The PDK used here is ASAP7 with modified .lib files: the timing, capacitance and power values were changed, while the .lef, .gds and wire RC files are unchanged. All results below are for the modified .lib, and differ from what the original PDK gives.

===== src/rtl/peripheral_mpram_bridge_tl.sv =====
// TileLink-UL to single-port memory bridge.
// Accepts one A-channel request at a time and turns it into a single memory
// strobe. A Put finishes with an AccessAck. A Get waits one cycle for the
// registered memory read data and then returns an AccessAckData. Unsupported
// or oversized requests get an immediate error response and never touch the
// memory.
module peripheral_mpram_bridge_tl #(
  parameter int PLEN        = 64,
  parameter int XLEN        = 64,
  parameter int SOURCE_BITS = 4
) (
  input  logic                   clk,
  input  logic                   rst,
  // A channel
  input  logic                   a_valid,
  output logic                   a_ready,
  input  logic [2:0]             a_opcode,
  input  logic [2:0]             a_size,
  input  logic [SOURCE_BITS-1:0] a_source,
  input  logic [PLEN-1:0]        a_address,
  input  logic [XLEN/8-1:0]      a_mask,
  input  logic [XLEN-1:0]        a_data,
  // D channel
  output logic                   d_valid,
  input  logic                   d_ready,
  output logic [2:0]             d_opcode,
  output logic [2:0]             d_size,
  output logic [SOURCE_BITS-1:0] d_source,
  output logic [XLEN-1:0]        d_data,
  output logic                   d_error,
  // Memory port
  output logic                   mem_req_o,
  output logic                   mem_we_o,
  output logic [XLEN/16-1:0]     mem_be_o,
  output logic [PLEN-1:0]        mem_addr_o,
  output logic [XLEN-1:0]        mem_data_o,
  input  logic [XLEN-1:0]        mem_data_i
);

  localparam int         BYTES    = XLEN / 8;
  localparam int         LANES    = XLEN / 16;
  // Largest legal a_size: one full data beat.
  localparam logic [2:0] MAX_SIZE = 3'($clog2(BYTES));

  typedef enum logic [2:0] {
    PUT_FULL    = 3'd0,
    PUT_PARTIAL = 3'd1,
    GET         = 3'd4
  } a_op_e;

  localparam logic [2:0] ACCESS_ACK      = 3'd0;
  localparam logic [2:0] ACCESS_ACK_DATA = 3'd1;

  typedef enum logic [1:0] {
    IDLE  = 2'd0,
    ISSUE = 2'd1,
    READ  = 2'd2,
    RESP  = 2'd3
  } state_e;

  state_e state_q, state_d;

  // Latched request and response registers.
  logic [2:0]             op_q;
  logic [2:0]             size_q;
  logic [SOURCE_BITS-1:0] source_q;
  logic [PLEN-1:0]        addr_q;
  logic [XLEN-1:0]        data_q;
  logic [LANES-1:0]       be_q;
  logic                   err_q;
  logic [2:0]             d_opcode_q;
  logic [XLEN-1:0]        d_data_q;

  // Decoded incoming request.
  logic             a_fire;
  logic             op_ok;
  logic             req_err;
  logic [LANES-1:0] be_d;

  // Decode the A-channel request: legality check and 16-bit lane enables.
  always_comb begin
    // NOTE: every combinational output gets a default first, so no path can leave it unassigned and infer a latch.
    a_ready = (state_q == IDLE) && !rst;
    a_fire  = a_valid && a_ready;
    op_ok   = (a_opcode == PUT_FULL) || (a_opcode == PUT_PARTIAL) || (a_opcode == GET);
    req_err = !op_ok || (a_size > MAX_SIZE);
    be_d    = '1;
    if (a_opcode == PUT_PARTIAL) begin
      for (int i = 0; i < LANES; i++) begin
        be_d[i] = a_mask[2*i] | a_mask[2*i+1];
      end
    end
  end

  // Next-state logic of the transaction FSM.
  always_comb begin
    state_d = state_q;
    unique case (state_q)
      IDLE:    if (a_fire) state_d = req_err ? RESP : ISSUE;
      ISSUE:   state_d = (op_q == GET) ? READ : RESP;
      READ:    state_d = RESP;
      RESP:    if (d_ready) state_d = IDLE;
      default: state_d = IDLE;
    endcase
  end

  // FSM state register.
  always_ff @(posedge clk) begin
    // NOTE: sequential state uses non-blocking assignments so every register samples pre-edge values.
    if (rst) state_q <= IDLE;
    else     state_q <= state_d;
  end

  // Request latch on A handshake and read-data capture in READ.
  always_ff @(posedge clk) begin
    if (rst) begin
      op_q       <= '0;
      size_q     <= '0;
      source_q   <= '0;
      addr_q     <= '0;
      data_q     <= '0;
      be_q       <= '0;
      err_q      <= 1'b0;
      d_opcode_q <= ACCESS_ACK;
      d_data_q   <= '0;
    end else begin
      if (a_fire) begin
        op_q       <= a_opcode;
        size_q     <= a_size;
        source_q   <= a_source;
        addr_q     <= a_address;
        data_q     <= a_data;
        be_q       <= be_d;
        err_q      <= req_err;
        d_opcode_q <= ACCESS_ACK;
        d_data_q   <= '0;
      end
      if (state_q == READ) begin
        d_data_q   <= mem_data_i;
        d_opcode_q <= ACCESS_ACK_DATA;
      end
    end
  end

  // Memory strobes exist only in ISSUE and are killed immediately by reset,
  // so a reset landing on ISSUE cannot complete a write.
  assign mem_req_o  = (state_q == ISSUE) && !rst;
  assign mem_we_o   = (state_q == ISSUE) && (op_q != GET) && !rst;
  assign mem_be_o   = be_q;
  assign mem_addr_o = addr_q;
  assign mem_data_o = data_q;

  // Response fields come straight from registers and hold while RESP stalls.
  assign d_valid  = (state_q == RESP);
  assign d_opcode = d_opcode_q;
  assign d_size   = size_q;
  assign d_source = source_q;
  assign d_data   = d_data_q;
  assign d_error  = err_q;

endmodule

===== config.mk =====
export PLATFORM = asap7
export DESIGN_NAME = peripheral_mpram_bridge_tl
export DESIGN_NICKNAME = d
export VERILOG_FILES = /design/src/rtl/peripheral_mpram_bridge_tl.sv
export SDC_FILE = /design/constraint.sdc
export NUM_CORES = 1
export LEC_CHECK = 0
export ABC_AREA = 1
export ABC_CLOCK_PERIOD_IN_PS = 1040
export BUFFER_PORTS_ARGS = -buffer_cell BUFx2_ASAP7_75t_R
export CORE_ASPECT_RATIO = 0.9
export CORE_UTILIZATION = 56
export CORNER = TC
export DETAILED_ROUTE_END_ITERATION = 12
export GPL_ROUTABILITY_DRIVEN = 0
export PLACE_DENSITY = 0.88
export SYNTH_ARGS = -nofsm -noshare
export SYNTH_HDL_FRONTEND = slang
export SYNTH_SLANG_ARGS = --single-unit
export TC_NLDM_LIB_FILES = /design/modified/asap7sc7p5t_AO_RVT_TT_nldm_211120.lib /design/modified/asap7sc7p5t_INVBUF_RVT_TT_nldm_220122.lib /design/modified/asap7sc7p5t_OA_RVT_TT_nldm_211120.lib /design/modified/asap7sc7p5t_SIMPLE_RVT_TT_nldm_211120.lib /design/modified/asap7sc7p5t_SEQ_RVT_TT_nldm_220123.lib

===== constraint.sdc =====
# times in ps, capacitances in fF
create_clock -name clk -period 1040 [get_ports clk]
set_input_delay 312 -clock clk [delete_from_list [all_inputs] [get_ports clk]]
set_output_delay 312 -clock clk [all_outputs]
set_load 5 [all_outputs]

===== asap7_excerpts/config.mk =====
# Some lines of asap7/config.mk
# The design's config.mk overrides what is set with ?=.
export DONT_USE_CELLS          = *x1p*_ASAP7* *xp*_ASAP7*
export DONT_USE_CELLS          += SDF* ICG*
export MIN_ROUTING_LAYER       ?= M2
export MIN_CLK_ROUTING_LAYER   ?= M4
export MAX_ROUTING_LAYER       ?= M7

===== asap7_excerpts/tech.lef =====
# Some lines of asap7/lef/asap7_tech_1x_201209.lef
LAYER M2
  TYPE ROUTING ;
  DIRECTION HORIZONTAL ;
  WIDTH 0.018 ;
  PITCH 0.045 0.036 ;
END M2
LAYER M3
  TYPE ROUTING ;
  DIRECTION VERTICAL ;
  PITCH 0.036 ;
  WIDTH 0.018 ;
END M3
LAYER M4
  TYPE ROUTING ;
  DIRECTION HORIZONTAL ;
  PITCH 0.048 ;
  WIDTH 0.024 ;
END M4
LAYER M5
  TYPE ROUTING ;
  DIRECTION VERTICAL ;
  PITCH 0.048 ;
  WIDTH 0.024 ;
END M5
LAYER M6
  TYPE ROUTING ;
  DIRECTION HORIZONTAL ;
  PITCH 0.064 ;
  WIDTH 0.032 ;
END M6
LAYER M7
  TYPE ROUTING ;
  DIRECTION VERTICAL ;
  PITCH 0.064 ;
  WIDTH 0.032 ;
  TYPE ROUTING ;
  DIRECTION VERTICAL ;
END M7
# Some lines of asap7/lef/asap7sc7p5t_28_R_1x_220121a.lef
SITE asap7sc7p5t
  CLASS CORE ;
  SIZE 0.054 BY 0.270 ;
END asap7sc7p5t

===== asap7_excerpts/setRC.tcl =====
# Some lines of asap7/setRC.tcl
# kohm/um and fF/um, for estimates until the routed wires are extracted.
set_layer_rc -layer M2 -resistance 4.62311E-02 -capacitance 1.84542E-01
set_layer_rc -layer M3 -resistance 3.63251E-02 -capacitance 1.53955E-01
set_layer_rc -layer M4 -resistance 2.03083E-02 -capacitance 1.89434E-01
set_layer_rc -layer M5 -resistance 1.93005E-02 -capacitance 1.71593E-01
set_layer_rc -layer M6 -resistance 1.18619E-02 -capacitance 1.76146E-01
set_layer_rc -layer M7 -resistance 1.25311E-02 -capacitance 1.47030E-01
set_wire_rc -signal -resistance 3.23151E-02 -capacitance 1.73323E-01
set_wire_rc -clock -resistance 5.13971E-02 -capacitance 1.44549E-01

===== asap7_excerpts/modified/cells.lib =====
/* modified .lib: these are not the original PDK's values */
/* Excerpt of the modified library that the flow read. It holds, for a selection of cell families,
   the type with the most total area after synthesis of the first run. Some cells of the worst setup
   path after synthesis of the first run are included. Delay tables are given for some arcs of that
   path, cut to the rows and columns near its slews and loads. Where several tables fit an arc's
   edges, the slowest sets its delay; tables that set no delay on this path are left out. The other
   tables are samples, cut to their first index points. All files have the units and conditions of
   the first. Other cells, attributes and tables are omitted. */
/* /design/modified/asap7sc7p5t_AO_RVT_TT_nldm_211120.lib (modified) */
library (asap7sc7p5t_AO_RVT_TT_nldm_211120) {
  delay_model : table_lookup;
  capacitive_load_unit (1,ff);
  leakage_power_unit : "1pW";
  time_unit : "1ps";
  voltage_unit : "1V";
  nom_voltage : 0.7;
  lu_table_template (delay_template_7x7_x1) {
    variable_1 : input_net_transition;
    variable_2 : total_output_net_capacitance;
  }
  power_lut_template (power_template_7x7_x1) {
    variable_1 : input_transition_time;
    variable_2 : total_output_net_capacitance;
  }
  cell (AO31x2_ASAP7_75t_R) {
    area : 0.23328;
    leakage_power () {
      value : 227.637;
    }
    pin (Y) {
      direction : output;
      function : "(A1 * A2 * A3) + (B)";
      timing () {
        related_pin : "A1";
        timing_sense : positive_unate;
        timing_type : combinational;
        cell_rise (delay_template_7x7_x1) {
          index_1 ("5, 10, 20");
          index_2 ("1.44, 2.88");
          values ( \
            "21.8101, 25.7017", \
            "23.2377, 27.1214", \
            "26.4152, 30.2946" \
          );
        }
      }
      internal_power () {
        related_pin : "B";
        when : "(!A1 * !A2 * !A3)";
        rise_power (power_template_7x7_x1) {
          index_1 ("5, 10");
          index_2 ("1.44, 2.88");
          values ( \
            "0.270287, 0.286169", \
            "0.253428, 0.268321" \
          );
        }
      }
    }
    pin (A1) {
      direction : input;
      capacitance : 1.27369;
    }
    pin (A2) {
      direction : input;
      capacitance : 1.18558;
    }
    pin (A3) {
      direction : input;
      capacitance : 1.17375;
    }
    pin (B) {
      direction : input;
      capacitance : 1.04854;
    }
  }
}
/* /design/modified/asap7sc7p5t_INVBUF_RVT_TT_nldm_220122.lib (modified) */
library (asap7sc7p5t_INVBUF_RVT_TT_nldm_211120) {
  lu_table_template (delay_template_7x7_x1) {
    variable_1 : input_net_transition;
    variable_2 : total_output_net_capacitance;
  }
  power_lut_template (power_template_7x7_x1) {
    variable_1 : input_transition_time;
    variable_2 : total_output_net_capacitance;
  }
  cell (BUFx2_ASAP7_75t_R) {
    area : 0.0729;
    leakage_power () {
      value : 102.319;
    }
    pin (Y) {
      direction : output;
      function : "A";
    }
    pin (A) {
      direction : input;
      capacitance : 0.65182;
    }
  }
  cell (BUFx6f_ASAP7_75t_R) {
    area : 0.1458;
    pin (Y) {
      direction : output;
      function : "A";
      timing () {
        related_pin : "A";
        timing_sense : positive_unate;
        timing_type : combinational;
        cell_fall (delay_template_7x7_x1) {
          index_1 ("5, 10, 20");
          index_2 ("2.88, 5.76, 11.52");
          values ( \
            "29.9675, 34.2171, 41.3231", \
            "33.4262, 37.6794, 44.7998", \
            "40.1822, 44.3751, 51.4963" \
          );
        }
      }
    }
    pin (A) {
      direction : input;
      capacitance : 1.4675;
    }
  }
  cell (INVx1_ASAP7_75t_R) {
    area : 0.04374;
    leakage_power () {
      value : 40.927;
    }
    pin (Y) {
      direction : output;
      function : "!A";
      internal_power () {
        related_pin : "A";
        rise_power (power_template_7x7_x1) {
          index_1 ("5, 10");
          index_2 ("0.72, 1.44");
          values ( \
            "0.128871, 0.132242", \
            "0.123211, 0.126392" \
          );
        }
      }
    }
    pin (A) {
      direction : input;
      capacitance : 0.77491;
    }
  }
  cell (INVx3_ASAP7_75t_R) {
    area : 0.0729;
    pin (Y) {
      direction : output;
      function : "!A";
      timing () {
        related_pin : "A";
        timing_sense : negative_unate;
        timing_type : combinational;
        cell_rise (delay_template_7x7_x1) {
          index_1 ("10, 20");
          index_2 ("2.88, 5.76, 11.52");
          values ( \
            "11.1065, 15.5953, 24.5306", \
            "14.7574, 19.9964, 28.8817" \
          );
        }
      }
    }
    pin (A) {
      direction : input;
      capacitance : 2.20858;
    }
  }
}
/* /design/modified/asap7sc7p5t_OA_RVT_TT_nldm_211120.lib (modified) */
library (asap7sc7p5t_OA_RVT_TT_nldm_211120) {
  lu_table_template (delay_template_7x7_x1) {
    variable_1 : input_net_transition;
    variable_2 : total_output_net_capacitance;
  }
  cell (OA21x2_ASAP7_75t_R) {
    area : 0.10206;
    leakage_power () {
      value : 122.697;
    }
    pin (Y) {
      direction : output;
      function : "(A1 * B) + (A2 * B)";
      timing () {
        related_pin : "B";
        timing_sense : positive_unate;
        timing_type : combinational;
        when : "(A1 * !A2)";
        cell_rise (delay_template_7x7_x1) {
          index_1 ("20, 40, 80");
          index_2 ("2.88, 5.76, 11.52");
          values ( \
            "54.3367, 66.3337, 88.5155", \
            "62.0586, 74.1607, 96.4205", \
            "73.712, 85.9498, 108.343" \
          );
        }
      }
    }
    pin (A1) {
      direction : input;
      capacitance : 0.643433;
    }
    pin (A2) {
      direction : input;
      capacitance : 0.678474;
    }
    pin (B) {
      direction : input;
      capacitance : 0.664279;
    }
  }
}
/* /design/modified/asap7sc7p5t_SIMPLE_RVT_TT_nldm_211120.lib (modified) */
library (asap7sc7p5t_SIMPLE_RVT_TT_nldm_211120) {
  lu_table_template (delay_template_7x7_x1) {
    variable_1 : input_net_transition;
    variable_2 : total_output_net_capacitance;
  }
  cell (AND3x1_ASAP7_75t_R) {
    area : 0.08748;
    leakage_power () {
      value : 105.798;
    }
    pin (Y) {
      direction : output;
      function : "(A * B * C)";
      timing () {
        related_pin : "B";
        timing_sense : positive_unate;
        timing_type : combinational;
        cell_rise (delay_template_7x7_x1) {
          index_1 ("5, 10, 20");
          index_2 ("2.88, 5.76");
          values ( \
            "38.1494, 51.7293", \
            "39.4356, 53.0363", \
            "42.0016, 55.5884" \
          );
        }
      }
    }
    pin (A) {
      direction : input;
      capacitance : 0.743091;
    }
    pin (B) {
      direction : input;
      capacitance : 0.696799;
    }
    pin (C) {
      direction : input;
      capacitance : 0.695885;
    }
  }
  cell (NAND2x1_ASAP7_75t_R) {
    area : 0.08748;
    leakage_power () {
      value : 108.57;
    }
    pin (Y) {
      direction : output;
      function : "(!A) + (!B)";
      timing () {
        related_pin : "A";
        timing_sense : negative_unate;
        timing_type : combinational;
        cell_rise (delay_template_7x7_x1) {
          index_1 ("5, 10, 20");
          index_2 ("0.72, 1.44, 2.88");
          values ( \
            "21.0655, 27.0828, 38.8193", \
            "24.5478, 30.7626, 42.4599", \
            "31.9739, 38.0716, 49.9138" \
          );
        }
      }
    }
    pin (A) {
      direction : input;
      capacitance : 0.970379;
    }
    pin (B) {
      direction : input;
      capacitance : 0.970524;
    }
  }
  cell (NOR2x1_ASAP7_75t_R) {
    area : 0.08748;
    leakage_power () {
      value : 69.7534;
    }
    pin (Y) {
      direction : output;
      function : "(!A * !B)";
      timing () {
        related_pin : "A";
        timing_sense : negative_unate;
        timing_type : combinational;
        cell_rise (delay_template_7x7_x1) {
          index_1 ("5, 10");
          index_2 ("0.72, 1.44, 2.88");
          values ( \
            "11.0154, 14.3454, 20.9054", \
            "12.8, 16.1562, 22.7504" \
          );
        }
      }
    }
    pin (A) {
      direction : input;
      capacitance : 1.26171;
    }
    pin (B) {
      direction : input;
      capacitance : 1.28165;
    }
  }
  cell (OR2x2_ASAP7_75t_R) {
    area : 0.08748;
    leakage_power () {
      value : 124.654;
    }
    pin (Y) {
      direction : output;
      function : "(A) + (B)";
      timing () {
        related_pin : "A";
        timing_sense : positive_unate;
        timing_type : combinational;
        cell_rise (delay_template_7x7_x1) {
          index_1 ("5, 10, 20");
          index_2 ("1.44, 2.88");
          values ( \
            "19.8115, 23.424", \
            "21.7005, 25.3301", \
            "25.3062, 28.8889" \
          );
        }
      }
    }
    pin (A) {
      direction : input;
      capacitance : 0.679001;
    }
    pin (B) {
      direction : input;
      capacitance : 0.697824;
    }
  }
  cell (TIELOx1_ASAP7_75t_R) {
    area : 0.04374;
    leakage_power () {
      value : 0.976798;
    }
    pin (L) {
      direction : output;
      function : "0";
    }
  }
}
/* /design/modified/asap7sc7p5t_SEQ_RVT_TT_nldm_220123.lib (modified) */
library (asap7sc7p5t_SEQ_RVT_TT_nldm_220123) {
  lu_table_template (delay_template_7x7) {
    variable_1 : input_net_transition;
    variable_2 : total_output_net_capacitance;
  }
  power_lut_template (passive_power_template_7x1) {
    variable_1 : input_transition_time;
  }
  cell (DFFHQNx1_ASAP7_75t_R) {
    area : 0.2916;
    leakage_power () {
      value : 158.519;
    }
    pin (QN) {
      direction : output;
      function : "IQN";
      timing () {
        related_pin : "CLK";
        timing_sense : non_unate;
        timing_type : rising_edge;
        cell_rise (delay_template_7x7) {
          index_1 ("5, 10");
          index_2 ("0.72, 1.44");
          values ( \
            "74.0792, 81.7784", \
            "76.8059, 84.5137" \
          );
        }
      }
    }
    pin (CLK) {
      direction : input;
      capacitance : 0.536452;
      internal_power () {
        when : "(!D * !QN)";
        fall_power (passive_power_template_7x1) {
          index_1 ("5, 10");
          values ( \
            "0.992738, 0.986801" \
          );
        }
      }
    }
    pin (D) {
      direction : input;
      capacitance : 0.631469;
    }
    ff (IQN,IQNN) {
      clocked_on : "CLK";
      next_state : "!D";
    }
  }
}

(results with the modified .lib)
---- Cells and area after synthesis of the first run, for the excerpt's cell types ----
instances and area
  library cell     number  total area (um^2)
  DFFHQNx1         210     61.236
  AO31x2           139     32.426
  INVx1            352     15.396
  NOR2x1           75      6.561
  AND3x1           69      6.036
  BUFx2            66      4.811
  BUFx6f           3       0.437
  OA21x2           1       0.102
  NAND2x1          1       0.087
  OR2x2            1       0.087
  INVx3            1       0.073
  TIELOx1          1       0.044
  other types (9)  251     30.239
  total            1170    157.537

---- Slew, load and delay along the worst setup path after synthesis of the first run ----
OpenSTA, ideal clock, no wires.
start of the path
  kind .................................... in2out
  arrival at the input port ............... 312.0 ps
arc by arc
  library cell  arc   edges       input slew (ps)  fanout  load (fF)  cell delay (ps)
  BUFx6f        A->Y  fall->fall  0.0              4       4.16       28.4
  INVx3         A->Y  fall->rise  17.8             4       4.08       16.1
  AND3x1        B->Y  rise->rise  19.2             2       5.66       54.9
  OA21x2        B->Y  rise->rise  63.3             1       5.00       77.8
end of the path
  arrival time ............................ 489.2 ps
  data required time ...................... 728.0 ps
  setup slack ............................. 238.8 ps

(results with the modified .lib)
==> results.txt, run 1 <==
For the H-tree level count, the log shows 1. Clock tree synthesis inserted a total of 24 buffers. For the number of max-cap violations, the log shows 0. After detailed routing, the average wire length per cell comes to 2.13 um. Static timing analysis puts the maximum clock frequency at 1060 MHz. The first global-routing pass estimated 5440 um of wire. TritonCTS built the clock tree. The path class of the tightest hold or removal check is flop to flop. For this run, the share of the core covered by cells in the final layout is 69.3%.

For the row count, the log shows 58. The logs give 0 for the post-detailed-route count of antenna-violating nets and 0 for the total setup buffers inserted after CTS. The worst setup margin is 95.5 ps. The critical path is of the flop to output port type. The number of different library cells used by synthesis comes to 21. For this design the static power due to leakage is 129 nW. Wire segments on M3 add up to 1630 um in the final route.

The layout has 1,271 filler cells. The routed length on M4 came out at 486 um. The root buffer cell chosen for the clock tree is BUFx4. The die covers 352 sq um. The x dimension of the die works out to 19.7 um. The run finished with clean final reports. By area the synthesized netlist is led by DFFHQNx1, AO31x2, AOI21x1, INVx1, NOR2x1.

The worst pin sits at a relative slew slack of 16.0%. Summing over every cut layer, the via total after detailed routing is 11,100. The total routing usage reported by global routing is 11.9%, and the worst setup slack after placement is 164 ps.

The final HPWL from detailed placement was 2720 um; the total of flip-flops plus latches after synthesis was 210. The via-per-instance ratio is 6.61, and the total number of clock tree sinks is 210. The finished cells cover 191 sq um. The initial utilization of the core area, before any placement, comes to 57.1%. In the post-synthesis netlist, the cell with the most instances is INVx1. For this run, design rule violations remaining after detail routing come to 0. At the later pin of the worst-skew pair, clock insertion delay measures 212 ps.

The vertical die dimension was 17.9 um; the minimum clock period was 945 ps. In the synthesized netlist the async set-or-reset flop fraction comes to 0%. In this run the tool buffered the top-level ports with 422 buffer cells.

The clock arrives with 18.0 ps of skew. The first-pass iteration count of the detailed router came out at 4. In the final routing, the length of wire on M2 measures 1140 um.

The number of antenna diodes in the final layout is 0. The power per cell area came out at 5030 nW/um^2. The clock slew at the register clock pins of the worst setup and hold paths was 36 ps; the number of failing setup endpoints in the final timing report was 0.

For the worst-case vdd ir drop, the log shows 1.52 mV. Setup repair after global routing left no endpoint under its margin. Of all cell types, the one taking the most synthesized area is DFFHQNx1. The number of pins with negative max-slew slack in the final report came out at 0. The post-cts repair resize count was 0.

The area share of the largest cell type after synthesis is 38.9%, and the synthesized area divided by synthesized cell count is 0.135 sq um. The number of endpoints with negative hold slack in the final report is 0. The area growth from synthesis to layout is 21.3%. The tools report the synthesis warning total as 1. The DRC violation total after the first TritonRoute iteration came out at 232. The commonest cells after synthesis are INVx1, AOI21x1, DFFHQNx1. In this run, post-CTS hold repair placed 0 buffers. The share of the clock period used by the worst path after layout is 90.8%. The post-synth design cell area was 158 sq um.

The biggest fanout along the worst timing path was 30. STA classifies the critical path startpoint as a flop. STA classifies the critical path endpoint as an output port. Summed over all layers, the global routing overflow is 0. The region available for standard cell placement spans 276 sq um.

After routing, the total negative slack on setup checks comes to 0 ps. The number of global-route vias before repair is 10,800. For this run, the post-layout net count is 1,755. The number of placed I/O pins was 425. Entering global routing, the biggest net connects 96 pins. Summing all placed instances gives a cell area of 185 sq um. The worst-margin pin slew works out to 269 ps. For the worst setup path, the data required time is 728 ps. After technology mapping, the gate count stands at 1,170. STA puts the critical path data arrival time at 633 ps.

The maximum clock insertion buffer count was 3; the share of the yosys chip area belonging to registers was 38.9%. The total length of routed wires was 3560 um; the share of layout cells above drive strength 1 was 40.6%. Among all flip-flop cells after synthesis, the most frequent one is DFFHQNx1.
layout by cell type (no fill, tap or decap), drive strengths merged:
cell type / count
NOR2: 75
TIELO: 2
AND2: 3
AOI211: 5
OR2: 1
OA21: 1
NAND2: 1
AO31: 139
DFFHQN: 210
INV: 361
AOI21: 212
BUF: 475
AO21: 2
AND3: 71
final cells by class:
class	count	area [sq um]	area share [%]
Multi-Input combinational cell	510	71.7	37.5
Tap cell	116	3.38	1.77
Clock buffer	36	5.47	2.86
Timing Repair Buffer	439	33.1	17.3
Clock inverter	7	0.467	0.244
Tie cell	2	0.0875	0.0458
Inverter	354	15.6	8.16
Sequential cell	210	61.3	32.1
worst max-delay path, cell delays in order, from the launching register on:
cell and delay (ps):
DFFHQNx3 189, INVx1 73, AND3x1 53, OA21x2 49
BUFx2 58
cell families after synthesis:
kind of cell | synth area share [%]
compound gates | 37.0
other cells | 0.0278
flops | 38.9
buf+inv | 15.6
simple gates | 8.53
power by group:
| part | internal (mW) | switching (mW) | total, mW |
|---|---|---|---|
| logic | 0.109 | 0.143 | 0.252 |
| clock network | 0.129 | 0.0960 | 0.225 |
| registers | 0.467 | 0.0168 | 0.484 |
per-stage QoR:
step / total power, mW / instances / hold WS (ps)
CTS: 0.963 / 1674 / 81.5
finish: 0.961 / 1674 / 80.5
detailed placement: 0.755 / 1631 / 82.9
global placement: 0.752 / 1631 / 82.4
global route: 0.980 / 1674 / 83.0
floorplan: 0.710 / 1171 / 80.9
worst paths after layout:
check                                     from              to  slack (ps)  cells after the start
worst max register to register      state_q[0]  mem_data_o[15]         279                      5
worst min register to register  mem_addr_o[33]  mem_addr_o[33]          81                      1
worst max-delay path                state_q[0]        mem_we_o          95                      4
worst min-delay path            mem_addr_o[33]  mem_addr_o[33]          81                      1
layer usage:
metal,GRT usage [%],part of all wire [%],up-vias
M3,23.3,46,782
M6,0,0,0
M2,23.4,32,5608
M1,-,-,4389
M5,5.59,8.6,2
M4,6.18,14,287
M7,0,0,-
sequential cells by signal (all words and copies together), names as in the netlist:
name and flops:
d_source 4, mem_addr_o 64, d_size 3, op_q 3
mem_data_o 64, d_opcode 1, d_error 1, state_q 2
d_data 64, mem_be_o 4
Note: power is estimated with default switching activity, not from simulation.
==> run 2: changes to the inputs <==
- ABC_AREA: 1 -> unset
- CORE_UTILIZATION: 56 -> 53
- PLACE_DENSITY: 0.88 -> 0.87
(results with the modified .lib)
==> results.txt, run 2 <==
The flow ran to the end, but the final reports show violations. The final reports fail on slew limit. The starting utilization of the core area is 53.7% (-3.5 points). The destination of the worst hold path is d_data[25]. The worst reg2reg path startpoint was state_q[1]. Number of placed I/O pins: 425 (unchanged). The count of port buffers added during placement is 422 (unchanged).

TritonCTS built the clock tree. The total routing usage reported by global routing was 12.1% (+0.24 points). The number of diodes is 0 (unchanged), and the later-pin clock latency in the skew report is 203 ps (-9 ps). The vertical die dimension was 16.5 um (-8.1%). The fraction of synthesis flops using an asynchronous set or reset pin works out to 0% (unchanged). The tightest min-delay check is of the flop to flop type. From synthesis to final layout, the design area changed by 28.8%.

The standard cell core area is 230 sq um (-17%). The total length of routed wires was 3140 um (-12%). The tree is rooted in a BUFx4. The number of endpoints with negative hold slack in the final report is 0 (unchanged), and the number of max-cap violations is 0 (unchanged). The worst reg2reg path depth is 6 (+1), and the row count is 53 (-8.6%). Leaving out fill and tap cells, the most frequent cell in the layout is BUFx2.

The DRC violation total after the first TritonRoute iteration came out at 332 (+43%). The instance count along the most critical hold path works out to 2 (+1). The synthesized area divided by synthesized cell count is 0.124 sq um (-8.3%), and the setup TNS is 0 ps (unchanged). In the post-synthesis netlist, the cell with the most instances is INVx1.

For the die outline area, the log shows 297 sq um (-16%). For the synthesis warning total, the log shows 1 (unchanged). Type of the worst setup path: flop to output port. The number of hold-repair buffers added at the cts stage was 0 (unchanged). The run gives 124 nW (-3.3%) as the static leakage.

The post-detailed-route count of antenna-violating nets was 0 (unchanged); the share of the clock period used by the worst path after layout was 80.6% (-10 points). By area the synthesized netlist is led by DFFHQNx1, AND3x1, AO21x1, INVx1, AOI21x1. The total number of clock tree sinks is 210 (unchanged). The biggest area contributor in the post-synthesis netlist is DFFHQNx1. For the maximum clock frequency, the log shows 1190 MHz (+13%).

In the layout the commonest cells are BUFx2, INVx1, DFFHQNx1. The run gives 997 (-15%) as the synthesized instance count. The endpoint identified for the worst register-to-register timing path is d_source[3]. The tools report the worst slew margin relative to its limit as -32.5% (-48 points). The run gives 0.830 mW (-14%) as the total power.

The critical path arrival came out at 526 ps (-106 ps). By count the netlist is led by INVx1, DFFHQNx1, AND3x1. The largest individual stage delay along the critical path comes from the cell DFFHQNx1. The reg-to-reg setup timing slack is 447 ps (+168 ps), and the post-detailed-route DRC marker count is 0 (unchanged). The run gives 9,417 (-13%) as the number of global-route vias before repair. The endpoint class of the critical path was an output port. The most used flip-flop cell after synthesis was DFFHQNx1.

The post-synth design cell area is 123 sq um (-22%). Setup repair after global routing left no endpoint under its margin. The share of the yosys chip area belonging to registers is 49.7% (+11 points). The largest net degree at the start of global routing was 203 (+110%). The maximum cell stage delay along the critical path was 134 ps (-55 ps); the maximum clock insertion buffer count was 3 (unchanged). The x dimension of the die is 18.1 um (-8.2%), and the worst-case vdd ir drop is 2.56 mV (+68%).

The worst hold path startpoint was d_data[25]. The wire length of the first global-routing pass was 4690 um (-14%). For the total congestion overflow after global routing, the log shows 0 (unchanged). The number of CTS-inserted buffers came out at 23 (-4.2%).

The first-pass iteration count of the detailed router was 4 (unchanged). Area share of the largest cell type after synthesis: 49.7% (+11 points). The biggest fanout along the worst timing path is 6 (-80%), and the post-cts repair resize count is 0 (unchanged). The worst path required time was 728 ps (about the same); the routed wirelength normalized by instance count was 2.10 um (-1.5%). The final net count came out at 1,592 (-9.3%).

Clock skew: 13.7 ps (-4.29 ps). The share of layout cells above drive strength 1 is 35.2% (-5.3 points). STA classifies the critical path startpoint as a flop. The power per cell area works out to 5240 nW/um^2 (+4.1%). The worst-margin pin slew is 424 ps (+155 ps).

The logs give 2320 um (-15%) for the final HPWL from detailed placement and 0 (unchanged) for the number of failing setup endpoints in the final timing report. The signal on the critical path passes through NAND2x2, NOR2x1, BUFx2. The total of flip-flops plus latches after synthesis is 210 (unchanged).

The minimum clock period is 838 ps (-106 ps), and the via-per-instance ratio is 6.61 (about the same). The total setup buffers inserted after CTS was 0 (unchanged); the number of vias in the routed layout was 9,899 (-11%). The run gives 23 (+9.5%) as the number of distinct library cells after synthesis.

The clock slew at the register clock pins of the worst setup and hold paths is 37 ps (about the same). The number of pins with negative max-slew slack in the final report was 76 (+76); the H-tree level count was 1 (unchanged).
-- run 2: cell types whose count changed after synthesis, moves of 5 or more --
cell	delta
AOI21x1	-147
AO31x2	-139
INVx1	-139
AO21x1	+124
AND3x1	+69
NOR2x1	-69
OR3x1	+67
NAND2x1	+64
BUFx3	-13
AO21x2	+12
BUFx12f	-7
AOI211x1	-5
-- run 2: layer usage --
| layer | wire, um | vias up | track usage [%] |
|---|---|---|---|
| M3 | 1310 | 827 | 22.2 |
| M7 | 0 | - | 0 |
| M5 | 276 | 0 | 5.34 |
| M2 | 1010 | 4908 | 25.3 |
| M1 | - | 3907 | - |
| M6 | 0 | 0 | 0 |
| M4 | 536 | 257 | 7.22 |
-- run 2: final cells by class --
type	count	area [sq um]
Sequential cell	210	61.2
Clock inverter	4	0.539
Tap cell	106	3.09
Timing Repair Buffer	432	32.5
Fill cell	1120	70.9
Clock buffer	34	5.53
Tie cell	2	0.0875
Inverter	213	9.36
Multi-Input combinational cell	496	46.3
-- run 2: how the worst max path moves through the flow --
stage	cells past startpoint	from	to	slack, ps
2_1_floorplan	4	rst	mem_we_o	179
3_3_place_gp	7	rst	mem_be_o[3]	210
3_5_place_dp	7	rst	mem_be_o[1]	203
4_1_cts	3	state_q[1]	a_ready	198
5_1_grt	3	state_q[1]	a_ready	178
6_report	3	state_q[1]	a_ready	202
-- run 2: critical path: cells and delay by family (launching register included) --
| kind | cells | cell delay, ps |
|---|---|---|
| buf+inv | 1 | 71 |
| flops | 1 | 134 |
| simple gates | 2 | 117 |
-- run 2: cells by family (layout without fill, tap and decap cells) --
family / count (synthesis) / in the layout / synth area share (%)
AO/OA/AOI/OAI: 213 / 213 / 17.3
buffers and inverters: 290 / 683 / 12.7
flip-flops: 210 / 210 / 49.7
other: 1 / 2 / 0.0355
AND/OR/NAND/NOR: 283 / 283 / 20.2
-- run 2: per-stage QoR --
stage                     hold slack [ps]  cell area, sq um  worst slack, ps  cells  utilization [%]
after floorplan                      92.0               123              179    998                -
after global placement               95.4               153              210   1459             66.5
after detailed placement             96.0               153              203   1459             66.5
after CTS                            95.9               159              198   1497             69.1
after global routing                 99.0               159              178   1497             69.1
final                                96.1               159              202   1497             69.1
-- run 2: report_power, final --
part           internal (mW)  leakage (nW)  switching, mW  total [mW]
clock                  0.132          5.85         0.0927       0.225
combinational         0.0677          86.3         0.0781       0.146
sequential             0.452          32.3        0.00797       0.460
==> run 3: changes to the inputs <==
- ABC_AREA: unset -> 1
- ABC_CLOCK_PERIOD_IN_PS: 1040 -> 870
- CORE_UTILIZATION: 53 -> 52
- PLACE_DENSITY: 0.87 -> 0.82
- clock period: 1040 -> 870 ps (I/O delays scaled with it)
(results with the modified .lib)
==> results.txt, run 3 (synthesis results as in run 1) <==
The worst slew margin relative to its limit was 17.2% (+50 points); the clock slew at the register clock pins of the worst setup and hold paths was 36 ps (about the same). Reported net switching power: 0.300 mW (+68%). For the critical path arrival, the log shows 583 ps (+57 ps). The worst setup path is captured at an output port. The logs give 130 nW (+4.6%) for the static leakage and 26.6% (+9.0 points) for the combinational group share of total power. Area added between synthesis and finish: 22.0%. The run gives 13.4 ps (-0.261 ps) as the clock skew. The tools report the largest net degree at the start of global routing as 73 (-64%). The most common cell after layout, fill and taps aside is BUFx2. The number of max-cap violations is 0 (unchanged). The M3 wire length was 1530 um (+16%); the routed wirelength normalized by instance count was 2.08 um (-0.96%). The post-detailed-route count of antenna-violating nets was 0 (unchanged); the setup TNS was 0 ps (unchanged).

The run gives 0 (-100%) as the number of pins with negative max-slew slack in the final report. The sequential cell fraction of total power is 50.1% (-5.2 points), and the power per cell area is 6000 nW/um^2 (+15%). Number of global-route vias before repair: 10,700 (+14%).

The run gives 377 sq um (+27%) as the die outline area. Total length of routed wires: 3490 um (+11%). The instance count along the most critical hold path came out at 1 (-1).

The run gives 0 (unchanged) as the number of failing setup endpoints in the final timing report. The worst-margin pin slew came out at 265 ps (-159 ps). The type of the worst setup path was flop to output port. Vertical die dimension: 18.5 um (+12%). The number of vias in the routed layout was 11,000 (+11%).

The total routing usage reported by global routing came out at 11.0% (-1.1 points). The critical path startpoint category is a flop. The logs give 60 (+13%) for the row count and 1 (unchanged) for the H-tree level count. The number of endpoints with negative hold slack in the final report was 0 (unchanged); the standard cell core area was 297 sq um (+29%). Derived from the worst setup path, the maximum achievable clock frequency is 1190 MHz. For the total number of clock tree sinks, the log shows 210 (unchanged).

The tools report the later-pin clock latency in the skew report as 205 ps (+2 ps). Routed length on M4: 457 um (-15%). The library cells used most frequently in the layout, excluding fill and tap cells, are BUFx2, INVx1, AOI21x1. The maximum clock insertion buffer count came out at 3 (unchanged).

The tools report the relative contribution of the clock network to total power as 23.4% (-3.7 points). For the number of CTS-inserted buffers, the log shows 23 (unchanged). The via-per-instance ratio was 6.53 (-1.2%); the number of diodes was 0 (unchanged). TritonCTS built the clock tree.

Number of placed I/O pins: 425 (unchanged). The worst reg2reg path depth is 5 (-1), and the number of filler cells placed in the layout is 1,464 (+31%). The starting utilization of the core area was 53.1% (-0.53 points). The logs give 5390 um (+15%) for the wire length of the first global-routing pass and 609 ps (-119 ps) for the worst path required time. The share of layout cells above drive strength 1 was 40.6% (+5.4 points).

The flow ran to the end, and the final reports show no timing, DRC or antenna violations. The run gives 273 (-18%) as the DRC violation total after the first TritonRoute iteration. The tools report the first-pass iteration count of the detailed router as 4 (unchanged).

In this run the worst hold path is classified as flop to flop. The clock root buffer is BUFx4. The final net count came out at 1,757 (+10%). The tools report the post-detailed-route DRC marker count as 0 (unchanged).

X dimension of the die: 20.3 um (+13%). For the M2 routed wirelength after detailed routing, the log shows 1190 um (+18%). The worst-case vdd ir drop is 2.27 mV (-11%), and the biggest fanout along the worst timing path is 11 (+5). The internal power summed over all cells was 0.852 mW (+31%).

The minimum clock period was 844 ps. The count of port buffers added during placement works out to 422 (unchanged). Setup repair after global routing left no endpoint under its margin. The logs give 2660 um (+14%) for the final HPWL from detailed placement and 0 (unchanged) for the total congestion overflow after global routing.

The worst path uses 97.0% of the clock period. The fraction of power spent switching nets works out to 26.1% (+4.5 points). Worst hold margin: 81.0 ps (-15.2 ps).
==> run 3: cell types whose count changed in the layout (fill, tap and decap cells not counted), moves of 12 or more <==
cell and delta:
AOI21x1 +147, AO31x2 +139, INVx1 +139, AO21x1 -124
AND3x1 -69, NOR2x1 +69, OR3x1 -67, NAND2x1 -64
AO21x2 -12
==> run 3: routing by layer <==
layer | GRT usage, % | share of wire [%]
M3 | 20.6 | 44
M2 | 23.4 | 34
M7 | 0 | 0
M6 | 0 | 0
M5 | 5.16 | 8.9
M4 | 5.25 | 13
==> run 3: path summary, 6_finish.rpt <==
kind / start / endpoint / slack (ps)
hold reg to reg: mem_data_o[42] / mem_data_o[42] / 81
hold / removal: mem_data_o[42] / mem_data_o[42] / 81
setup / recovery: state_q[0] / mem_we_o / 26
setup reg to reg: state_q[0] / mem_addr_o[19] / 264
==> run 3: final cells by class <==
cell class | instances | area, sq um | share of cell area, %
Tap cell | 120 | 3.50 | 1.82
Multi-Input combinational cell | 510 | 71.7 | 37.3
Sequential cell | 210 | 61.3 | 31.9
Inverter | 354 | 15.6 | 8.12
Clock inverter | 2 | 0.117 | 0.0607
Tie cell | 2 | 0.0875 | 0.0455
Timing Repair Buffer | 442 | 34.1 | 17.7
Clock buffer | 39 | 5.79 | 3.01
==> run 3: repair_timing <==
action                                 CTS  global route
endpoints found under the hold margin    0             0
setup buffers                            1             0
hold buffers                             0             0
setup endpoints to repair                1             0
gates resized for setup                  0             0
==> run 3: critical path, cell delays in order (launching register included) <==
cell and delay (ps):
DFFHQNx3 160, INVx1 60, AND3x1 51, OA21x2 49
BUFx2 57
==> run 3: power groups by stage <==
stage                     Combinational, mW  Clock [mW]  Sequential (mW)
after floorplan                       0.251           0            0.597
after global placement                0.303           0            0.600
after detailed placement              0.305           0            0.601
after CTS                             0.307       0.271            0.577
after global routing                  0.317       0.281            0.578
final                                 0.306       0.269            0.577
==> run 3: stage by stage <==
| step | std cells | power, mW | util (%) | area [sq um] | setup WS [ps] |
|---|---|---|---|---|---|
| 2_1_floorplan | 1171 | 0.848 | - | 158 | 171 |
| 3_3_place_gp | 1637 | 0.904 | 62.8 | 186 | 118 |
| 3_5_place_dp | 1637 | 0.906 | 62.8 | 186 | 119 |
| 4_1_cts | 1679 | 1.16 | 64.8 | 192 | 17.9 |
| 5_1_grt | 1679 | 1.18 | 64.8 | 192 | 5.35 |
| 6_report | 1679 | 1.15 | 64.8 | 192 | 26.2 |
